`config.mk`:
```
export PLATFORM = asap7
export DESIGN_NAME = matrix_elementwise_unit
export DESIGN_NICKNAME = d
export VERILOG_FILES = /design/src/rtl/matrix_elementwise_unit.sv
export SDC_FILE = /design/constraint.sdc
export NUM_CORES = 1
export LEC_CHECK = 0
export BUFFER_PORTS_ARGS = -buffer_cell BUFx3_ASAP7_75t_R
export CAP_MARGIN = 20
export CORE_MARGIN = 1
export CORE_UTILIZATION = 42
export CORNER = TC
export CTS_BUF_LIST = BUFx4_ASAP7_75t_R
export CTS_CLUSTER_DIAMETER = 20
export DETAILED_ROUTE_END_ITERATION = 8
export SLEW_MARGIN = 5
export SYNTH_ARGS = -nofsm -noshare
export SYNTH_HDL_FRONTEND = slang
export SYNTH_SLANG_ARGS = --single-unit
```
`constraint.sdc`:
```
# times in ps, capacitances in fF
create_clock -name clk -period 1960 [get_ports clk]
set_input_delay 0 -clock clk [delete_from_list [all_inputs] [get_ports clk]]
set_output_delay 0 -clock clk [all_outputs]
set_load 0.5 [all_outputs]
```
`src/rtl/matrix_elementwise_unit.sv`:
```
// Sequential element-wise matrix unit: add, subtract or scalar-multiply one element per clock,
// with wrap/saturate arithmetic, a sticky overflow flag and a start/busy/done handshake.
module matrix_elementwise_unit #(
    parameter int ELEM_W  = 8,
    parameter int MAX_DIM = 5,
    parameter int DIM_W   = 3
) (
    input  logic                                    clk,
    input  logic                                    reset,
    input  logic                                    start,
    input  logic [1:0]                              op,
    input  logic [DIM_W-1:0]                        m,
    input  logic [DIM_W-1:0]                        n,
    input  logic [ELEM_W-1:0]                       scalar,
    input  logic                                    saturate,
    input  logic [2*MAX_DIM*MAX_DIM*ELEM_W-1:0]     matrices_in,
    output logic [MAX_DIM*MAX_DIM*ELEM_W-1:0]       matrices_out,
    output logic                                    busy,
    output logic                                    done,
    output logic                                    valid,
    output logic                                    error,
    output logic                                    overflow
);

    localparam int NUM   = MAX_DIM * MAX_DIM;
    localparam int HALF  = NUM * ELEM_W;
    localparam int IDX_W = $clog2(NUM + 1);
    localparam int PW    = 2 * ELEM_W;

    localparam logic [DIM_W-1:0]     MAX_DIM_V = DIM_W'(MAX_DIM);
    localparam logic signed [PW-1:0] MAX_V     = PW'((2 ** (ELEM_W - 1)) - 1);
    localparam logic signed [PW-1:0] MIN_V     = ~MAX_V;

    localparam logic [1:0] OP_ADD = 2'b00;
    localparam logic [1:0] OP_SUB = 2'b01;
    localparam logic [1:0] OP_MUL = 2'b10;

    typedef enum logic [1:0] {
        IDLE = 2'd0,
        RUN  = 2'd1,
        DONE = 2'd2
    } state_t;

    state_t              state_reg;
    logic [1:0]          op_reg;
    logic [DIM_W-1:0]    m_reg;
    logic [DIM_W-1:0]    n_reg;
    logic [DIM_W-1:0]    i_reg;
    logic [DIM_W-1:0]    j_reg;
    logic [ELEM_W-1:0]   scalar_reg;
    logic                sat_reg;
    logic                busy_reg;
    logic                done_reg;
    logic                valid_reg;
    logic                error_reg;
    logic                overflow_reg;

    // Operands are captured whole at start so later input changes cannot disturb the run.
    logic [ELEM_W-1:0]   a_mem   [NUM];
    logic [ELEM_W-1:0]   b_mem   [NUM];
    logic [ELEM_W-1:0]   res_mem [NUM];

    logic                legal_req;
    logic                last_elem;
    logic [IDX_W-1:0]    idx;
    logic [ELEM_W-1:0]   a_el;
    logic [ELEM_W-1:0]   b_el;
    logic signed [PW-1:0] a_x;
    logic signed [PW-1:0] b_x;
    logic signed [PW-1:0] s_x;
    logic signed [PW-1:0] exact;
    logic [ELEM_W-1:0]   elem_res;
    logic                elem_ovf;

    assign legal_req = (m != '0) && (m <= MAX_DIM_V) &&
                       (n != '0) && (n <= MAX_DIM_V) &&
                       (op != 2'b11);

    assign last_elem = (i_reg == m_reg - DIM_W'(1)) && (j_reg == n_reg - DIM_W'(1));
    assign idx       = IDX_W'(i_reg) * IDX_W'(MAX_DIM) + IDX_W'(j_reg);
    assign a_el      = a_mem[idx];
    assign b_el      = b_mem[idx];

    // Operands are sign-extended to 2*ELEM_W so every result is exact before range checking.
    always_comb begin
        a_x   = {{ELEM_W{a_el[ELEM_W-1]}}, a_el};
        b_x   = {{ELEM_W{b_el[ELEM_W-1]}}, b_el};
        s_x   = {{ELEM_W{scalar_reg[ELEM_W-1]}}, scalar_reg};
        exact = '0;
        case (op_reg)
            OP_ADD:  exact = a_x + b_x;
            OP_SUB:  exact = a_x - b_x;
            OP_MUL:  exact = a_x * s_x;
            default: exact = '0;
        endcase

        elem_ovf = (exact > MAX_V) || (exact < MIN_V);
        elem_res = exact[ELEM_W-1:0];
        if (sat_reg && (exact > MAX_V)) begin
            elem_res = MAX_V[ELEM_W-1:0];
        end else if (sat_reg && (exact < MIN_V)) begin
            elem_res = MIN_V[ELEM_W-1:0];
        end
    end

    always_ff @(posedge clk) begin
        if (reset) begin
            state_reg    <= IDLE;
            op_reg       <= '0;
            m_reg        <= '0;
            n_reg        <= '0;
            i_reg        <= '0;
            j_reg        <= '0;
            scalar_reg   <= '0;
            sat_reg      <= 1'b0;
            busy_reg     <= 1'b0;
            done_reg     <= 1'b0;
            valid_reg    <= 1'b0;
            error_reg    <= 1'b0;
            overflow_reg <= 1'b0;
            for (int k = 0; k < NUM; k++) begin
                res_mem[k] <= '0;
            end
        end else begin
            case (state_reg)
                IDLE: begin
                    done_reg <= 1'b0;
                    if (start) begin
                        op_reg       <= op;
                        m_reg        <= m;
                        n_reg        <= n;
                        scalar_reg   <= scalar;
                        sat_reg      <= saturate;
                        i_reg        <= '0;
                        j_reg        <= '0;
                        valid_reg    <= 1'b0;
                        overflow_reg <= 1'b0;
                        for (int k = 0; k < NUM; k++) begin
                            a_mem[k]   <= matrices_in[k*ELEM_W +: ELEM_W];
                            b_mem[k]   <= matrices_in[HALF + k*ELEM_W +: ELEM_W];
                            res_mem[k] <= '0;
                        end
                        if (legal_req) begin
                            state_reg <= RUN;
                            busy_reg  <= 1'b1;
                            error_reg <= 1'b0;
                        end else begin
                            state_reg <= DONE;
                            done_reg  <= 1'b1;
                            error_reg <= 1'b1;
                        end
                    end
                end

                RUN: begin
                    res_mem[idx] <= elem_res;
                    overflow_reg <= overflow_reg | elem_ovf;
                    if (j_reg == n_reg - DIM_W'(1)) begin
                        j_reg <= '0;
                        i_reg <= i_reg + DIM_W'(1);
                    end else begin
                        j_reg <= j_reg + DIM_W'(1);
                    end
                    if (last_elem) begin
                        state_reg <= DONE;
                        busy_reg  <= 1'b0;
                        done_reg  <= 1'b1;
                        valid_reg <= 1'b1;
                    end
                end

                DONE: begin
                    done_reg  <= 1'b0;
                    state_reg <= IDLE;
                end

                default: begin
                    state_reg <= IDLE;
                    busy_reg  <= 1'b0;
                    done_reg  <= 1'b0;
                end
            endcase
        end
    end

    generate
        for (genvar gi = 0; gi < NUM; gi++) begin : g_out
            assign matrices_out[gi*ELEM_W +: ELEM_W] = res_mem[gi];
        end
    endgenerate

    assign busy     = busy_reg;
    assign done     = done_reg;
    assign valid    = valid_reg;
    assign error    = error_reg;
    assign overflow = overflow_reg;

endmodule
```
==> summary.md, run 1 <==
| Metric | Value |
|---|---|
| Fmax | `647.7 MHz` |
| Layout Area Growth over Synthesis | `45.83%` |
| Top flop regs | `a_mem x200, b_mem x200, res_mem x200` |
| Period utilisation layout | `78.78%` |
| Hold Vio Cnt, Final | `268` |
| Skew-Pair Late Insertion Delay | `121 ps` |
| M4 usage | `4.513%` |
| Mean Syn Cell Area | `0.1242 um2` |
| Max Root-Sink Buffers | `3` |
| Post-synth top cells | `DFFHQNx1 (630), AO21x1 (500), INVx1 (458)` |
| WP data required | `2057 ps` |
| Switching share of power | `34.57%` |
| Via/cell ratio | `6.951` |
| Non-Filler Instances | `6,489` |
| Fraction of registers with async set/reset | `0%` |
| DRC viols | `0` |
| Startpoint type of the worst setup path | `flip-flop` |
| Cell family with most CP delay | `adder cells` |
| Placer congestion estimate | `0.5778` |
| CTS tree | `built` |
| Top-count cell post-synth | `DFFHQNx1` |
| Layout fillers | `5,197` |
| IO Port Bufs | `624` |
| Grt ovf | `0` |
| PwrDens | `2165 mW/mm2` |
| Sw power | `0.4962 mW` |
| Post-route ant nets | `0` |
| Clock share of power | `20.4%` |
| Initial drt markers | `1,062` |
| Mapped Cells | `3,659` |
| # rows | `121` |
| Detailed Routing Iterations Pass 1 | `4` |
| CP Class | `reg -> reg` |
| Post-Route Skew | `13.01 ps` |
| Final Setup Violations | `0` |
| Critical-path top delay cell | `XOR2x2` |
| Power, Total | `1.435 mW` |
| Leak Pwr | `625.8 nW` |
| Max cap viols | `0` |
| Via count | `45,100` |
| Top post-synthesis cells by area | `DFFHQNx1 (40%), AO21x1 (9.6%), NOR2x1 (6.7%)` |
| Routed WL per cell | `2.478 um` |
| Setup bufs post-CTS | `0` |
| Critical Path Max Stage Delay | `116 ps` |
| IO Pins | `625` |
| Worst vdd ir | `1.709 mV` |
| Slew Viols, Final | `46` |
| CORE AREA | `0.001073 mm2` |
| Final wirelength | `16,080 um` |
| CP Capture Type | `flip-flop` |
| Clk slew on worst S/H paths | `19 ps` |
| ANT cells | `0` |
| Clk sinks | `630` |
| Yosys warnings | `15` |
| Worst Hold Class | `in -> reg` |
| Slew HR | `-12.39%` |
| Library cells used by synthesis | `46` |
| Seq/Total Area, Yosys | `40.42%` |
| Top FF cell, synth | `DFFHQNx1` |
| GRT busiest layer | `M2` |
| Mapped Nets | `4,137` |
| Proportion of layout cells with a drive suffix above 1 | `53.56%` |
| DIE AREA | `0.001218 mm2` |
| Die height | `34.90 um` |
| Overall Global Routing Usage | `12.98%` |
| CP bufs+invs | `4` |
| CP arrival | `1641 ps` |
| CP Max Fanout | `84` |
| Clock root cell | `BUFx4` |
| M3 Use GR | `25.11%` |
| Top cell by count, worst path | `MAJx2` |
| Flop pwr share | `37.1%` |
| Worst Tran Pin Value | `359.7 ps` |
| Synthesized flop and latch total | `630` |
| Pint | `0.9384 mW` |
| Worst hold slack | `-46.93 ps` |
| CTS buffer count | `110` |
| Vias in the first global route | `35,200` |
| M2 Track Usage GR | `30.32%` |
| Status | `finished with violations` |
| First-pass GRT wire length | `19,960 um` |
| Dpl cells | `4,321` |
| Starting density of the core | `42.38%` |
| Failing checks | `negative hold slack, max-slew violations` |
| Die W | `34.90 um` |
| DP HPWL | `9222 um` |
| Layout Nets | `6,601` |
| H-tree depth | `3` |
| Period minus WS final | `1544 ps` |
| Combinational power share | `42.5%` |
| RSZ-0062 raised after global routing | `no` |
| Largest net degree at the start of global routing | `183` |
| Setup Total Neg Slack | `0 ps` |
| Synth Cell Area | `454.5 um2` |
| Synth area leader | `DFFHQNx1` |
| Post-synth top area share | `40.42%` |
## power groups by stage
| stage | clock network (mW) | registers [mW] | logic [mW] |
|---|---|---|---|
| 2_1_floorplan | 0 | 0.536 | 0.433 |
| 3_3_place_gp | 0 | 0.543 | 0.475 |
| 3_5_place_dp | 0 | 0.542 | 0.477 |
| 4_1_cts | 0.290 | 0.529 | 0.544 |
| 5_1_grt | 0.306 | 0.535 | 0.633 |
| 6_report | 0.293 | 0.532 | 0.610 |
## cell families after synthesis
| family | synth area share [%] |
|---|---|
| simple gates | 22.34 |
| compound gates | 22.68 |
| buf+inv | 9.376 |
| flops | 40.42 |
| fa+ha+maj | 3.124 |
| xor+xnor | 2.056 |
## metal layers
| metal | vias to the layer above | part of all wire (%) | wire, um |
|---|---|---|---|
| M7 | - | 0.087 | 14 |
| M6 | 6 | 0.012 | 2 |
| M5 | 10 | 5.4 | 866 |
| M4 | 727 | 12 | 1873 |
| M3 | 3637 | 49 | 7907 |
| M2 | 23830 | 34 | 5419 |
| M1 | 16900 | - | - |
## repair_timing
item / 4_1_cts / 5_1_grt
resized for setup: 0 / 0
hold buffers: 903 / 1085
endpoints found under the hold margin: 489 / 437
## metrics by stage
step                      instance area (um2)  utilization [%]  worst slack, ps
final                                   662.8            61.80            416.0
after CTS                               581.6            54.22            437.1
after floorplan                         454.5                -            568.5
after global routing                    662.8            61.80            373.2
after global placement                  498.2            46.44            447.2
after detailed placement                498.3            46.46            440.0
## final cells by class
type | count | area [um2] | area share [%]
clock buffer | 164 | 16.74 | 2.525
clock inverter | 11 | 0.6853 | 0.1034
inverter | 459 | 20.16 | 3.042
multi-input combinational | 2283 | 228.2 | 34.43
sequential | 630 | 183.7 | 27.72
tap | 303 | 8.835 | 1.333
timing repair buffer | 2639 | 204.5 | 30.85
## placed cells by master, fill, tap and decap left out, drive strengths merged, types with 92 or more instances in the layout
cell    instances
AND2           92
AO21          521
AND3          208
INV           470
OA211         199
NAND2         164
DFFHQN        630
OAI21         189
OR3           239
NOR2          352
BUF          2803
## final timing paths
kind,start,to,slack (ps),depth (start not counted)
worst max register to register,i_reg[0]$_SDFFE_PP0P_,res_mem[2][5]$_SDFFCE_PN0P_,416,33
worst min register to register,done$_SDFFE_PP0P_,done$_SDFFE_PP0P_,55,1
worst max-delay path,i_reg[0]$_SDFFE_PP0P_,res_mem[2][5]$_SDFFCE_PN0P_,416,33
worst min-delay path,matrices_in[376],b_mem[22][0]$_DFFE_PP_,-47,5
## tightest hold or removal path, cell delays in order
cell and delay, ps:
BUFx2 17, BUFx3 17, BUFx2 17, AO21x1 19, BUFx2 17
Power figures use the tool's default switching activity.
==> run 2, diff against run 1 <==
- ABC_AREA: default -> 1
- clock period: 1960 -> 1490 ps (I/O delays scaled with it)
==> run 2 against run 1 <==
  * Worst setup slack worse by 350 ps
  * Die area hardly changed
  * Largest power group unchanged
  * Synthesized cell count is 1.4% lower
  * Critical path type unchanged
  * Non-clock buffer count is 31 higher
  * Sequential power is 32% higher
  * Fmax is 8.4% higher
  * Clock power is 34% higher
  * Critical path depth is 9 higher
  * Area after synthesis hardly changed
  * The run ends with negative hold slack unresolved
  * Global-route usage is 0.58 points lower
==> summary.md, run 2 <==
| Metric | Value |
|---|---|
| Top flop regs | `a_mem x200, b_mem x200, res_mem x200` |
| Layout Nets | `6,656 (+0.83%)` |
| Synth area leader | `DFFHQNx1` |
| CORE AREA | `0.001073 mm2 (unchanged)` |
| Failing checks | `negative hold slack` |
| Post-Route Skew | `11.91 ps (-1.102 ps)` |
| Overall Global Routing Usage | `12.40% (-0.58 points)` |
| Library cells used by synthesis | `36 (-22%)` |
| DP HPWL | `9230 um (about the same)` |
| Mapped Nets | `4,086 (-1.2%)` |
| Synth Cell Area | `454.7 um2 (about the same)` |
| Slew HR | `14.39% (+27 points)` |
| Final Setup Violations | `0 (unchanged)` |
| Post-synth top area share | `40.40% (about the same)` |
| Initial drt markers | `1,049 (-1.2%)` |
| Placer congestion estimate | `0.5667 (-1.9%)` |
| Critical Path Max Stage Delay | `78 ps (-38 ps)` |
| Slew Viols, Final | `0 (-100%)` |
| Die height | `34.90 um (about the same)` |
| Setup Total Neg Slack | `0 ps (unchanged)` |
| CTS buffer count | `111 (+0.91%)` |
| # rows | `121 (unchanged)` |
| Top post-synthesis cells by area | `DFFHQNx1 (40%), AO21x1 (10%), NOR2x1 (10%)` |
| Mapped Cells | `3,608 (-1.4%)` |
| Worst vdd ir | `2.163 mV (+27%)` |
| ANT cells | `0 (unchanged)` |
| Clk slew on worst S/H paths | `19 ps (about the same)` |
| Hold Vio Cnt, Final | `246 (-8.2%)` |
| Via count | `43,600 (-3.3%)` |
| Fraction of registers with async set/reset | `0% (unchanged)` |
| Post-route ant nets | `0 (unchanged)` |
| Top-count cell post-synth | `DFFHQNx1` |
| Routed WL per cell | `2.343 um (-5.5%)` |
| Mean Syn Cell Area | `0.1260 um2 (+1.5%)` |
| DIE AREA | `0.001218 mm2 (about the same)` |
| Max Root-Sink Buffers | `3 (unchanged)` |
| Clock root cell | `BUFx4` |
| Top cell by count, worst path | `INVx1` |
| H-tree depth | `3 (unchanged)` |
| Fmax | `702.3 MHz (+8.4%)` |
| WP data required | `1584 ps (-473 ps)` |
| Detailed Routing Iterations Pass 1 | `4 (unchanged)` |
| Final wirelength | `15,350 um (-4.5%)` |
| Commonest non-fill, non-tap cells in the layout | `BUFx2 (2,005), BUFx3 (647), DFFHQNx1 (630)` |
| First-pass GRT wire length | `19,040 um (-4.6%)` |
| CP Class | `reg -> reg` |
| Synthesized flop and latch total | `630 (unchanged)` |
| Period minus WS final | `1424 ps (-120.2 ps)` |
| IO Port Bufs | `624 (unchanged)` |
| Vias in the first global route | `34,020 (-3.3%)` |
| CTS tree | `built` |
| Leak Pwr | `616.5 nW (-1.5%)` |
| IO Pins | `625 (unchanged)` |
| Non-Filler Instances | `6,552 (+0.97%)` |
| XOR/XNOR share of the synthesized area | `1.379% (-0.68 points)` |
| Grt ovf | `0 (unchanged)` |
| PwrDens | `2730 mW/mm2 (+26%)` |
| Adder-cell share of the synthesized area | `2.661% (-0.46 points)` |
| CP Capture Type | `flip-flop` |
| CP arrival | `1518 ps (-123 ps)` |
| Critical-path top delay cell | `FAx1` |
| RSZ-0062 raised after global routing | `no` |
| Commonest non-fill, non-tap cell in the layout | `BUFx2` |
| Clk sinks | `630 (unchanged)` |
| Yosys warnings | `15 (unchanged)` |
| Post-synth top cells | `DFFHQNx1 (630), AO21x1 (540), NOR2x1 (528)` |
| Status | `finished with violations` |
| Largest family of logic cells by synthesized area | `compound AO/OA/AOI/OAI gates` |
| Layout fillers | `5,176 (-0.40%)` |
| Worst hold slack | `-47.03 ps (-0.09860 ps)` |
| Seq/Total Area, Yosys | `40.40% (about the same)` |
| Die W | `34.90 um (about the same)` |
| Dpl cells | `4,359 (+0.88%)` |
| Max cap viols | `0 (unchanged)` |
| Skew-Pair Late Insertion Delay | `120 ps (-2 ps)` |
| Layout Area Growth over Synthesis | `47.69%` |
| Starting density of the core | `42.39% (about the same)` |
| Worst Tran Pin Value | `273.9 ps (-85.72 ps)` |
| Period utilisation layout | `95.56% (+17 points)` |
| Largest net degree at the start of global routing | `200 (+9.3%)` |
| Via/cell ratio | `6.654 (-4.3%)` |
| Simple-Gate Fraction of Synth Area | `22.99% (+0.64 points)` |
| Startpoint type of the worst setup path | `flip-flop` |
| Proportion of layout cells with a drive suffix above 1 | `48.47% (-5.1 points)` |
| Post-synthesis compound-gate area fraction | `25.08% (+2.4 points)` |
| Worst Hold Class | `in -> reg` |
| CP Max Fanout | `14 (-83%)` |
| Top FF cell, synth | `DFFHQNx1` |
| DRC viols | `0 (unchanged)` |
## run 2: repair_timing
action | 4_1_cts | 5_1_grt
gates resized for setup | 0 | 0
hold buffers | 912 | 1093
endpoints found under the hold margin | 430 | 434
setup endpoints to repair | 42 | 0
setup buffers | 1 | 0
## run 2: kinds of logic after synthesis
| family | Yosys count |
|---|---|
| and+or+nand+nor | 1173 |
| AOI/OAI and AO/OA | 1098 |
| DFF | 630 |
| buffers and inverters | 608 |
| adders and majority gates | 60 |
| xor gates and xnor gates | 39 |
## run 2: worst max-delay path, delay by kind of cell, from the launching register on
kind	cells	cell delay, ps
compound gates	10	321
buf+inv	10	261
simple gates	15	393
fa+ha+maj	4	230
flops	1	70
xor+xnor	3	105
## run 2: worst paths after layout
path | from | cells past startpoint | end | slack, ps
max | i_reg[0]$_SDFFE_PP0P_ | 42 | res_mem[8][1]$_SDFFCE_PN0P_ | 66
min | matrices_in[142] | 5 | a_mem[17][6]$_DFFE_PP_ | -47
max reg2reg | i_reg[0]$_SDFFE_PP0P_ | 42 | res_mem[8][1]$_SDFFCE_PN0P_ | 66
min reg2reg | res_mem[15][5]$_SDFFCE_PN0P_ | 3 | res_mem[15][5]$_SDFFCE_PN0P_ | 68
## run 2: power breakdown
group          switching [mW]  internal (mW)
Sequential             0.0686          0.633
Combinational           0.387          0.351
Clock                   0.190          0.203
## run 2: area by class of cell
| type | instances | area [um2] | area share, % |
|---|---|---|---|
| multi-input combinational | 2370 | 237.0 | 35.29 |
| timing repair buffer | 2670 | 206.5 | 30.75 |
| inverter | 395 | 17.36 | 2.586 |
| clock buffer | 169 | 17.25 | 2.568 |
| clock inverter | 15 | 0.9477 | 0.1411 |
| sequential | 630 | 183.7 | 27.36 |
| tap | 303 | 8.835 | 1.316 |
## run 2: routing by layer
layer / wire [um] / up-vias / global-route usage [%] / part of all wire (%)
M7: 9 / - / 0 / 0.059
M6: 3 / 4 / 0 / 0.020
M5: 708 / 8 / 3.467 / 4.6
M4: 1823 / 591 / 4.232 / 12
M3: 7216 / 3193 / 22.35 / 47
M2: 5589 / 23090 / 31.13 / 36
M1: - / 16720 / - / -
## run 2: stage by stage
stage          power [mW]  setup WS (ps)  hold slack [ps]  area [um2]  util, %
5_1_grt             1.888          6.428           -59.56       671.6    62.61
6_report            1.833          66.12           -47.03       671.6    62.61
3_3_place_gp        1.281          5.037            23.19       505.4    47.12
4_1_cts             1.746          72.13           -104.7       590.6    55.06
3_5_place_dp        1.286          4.049            23.58       505.8    47.16
2_1_floorplan       1.206          149.6            7.088       454.7        -
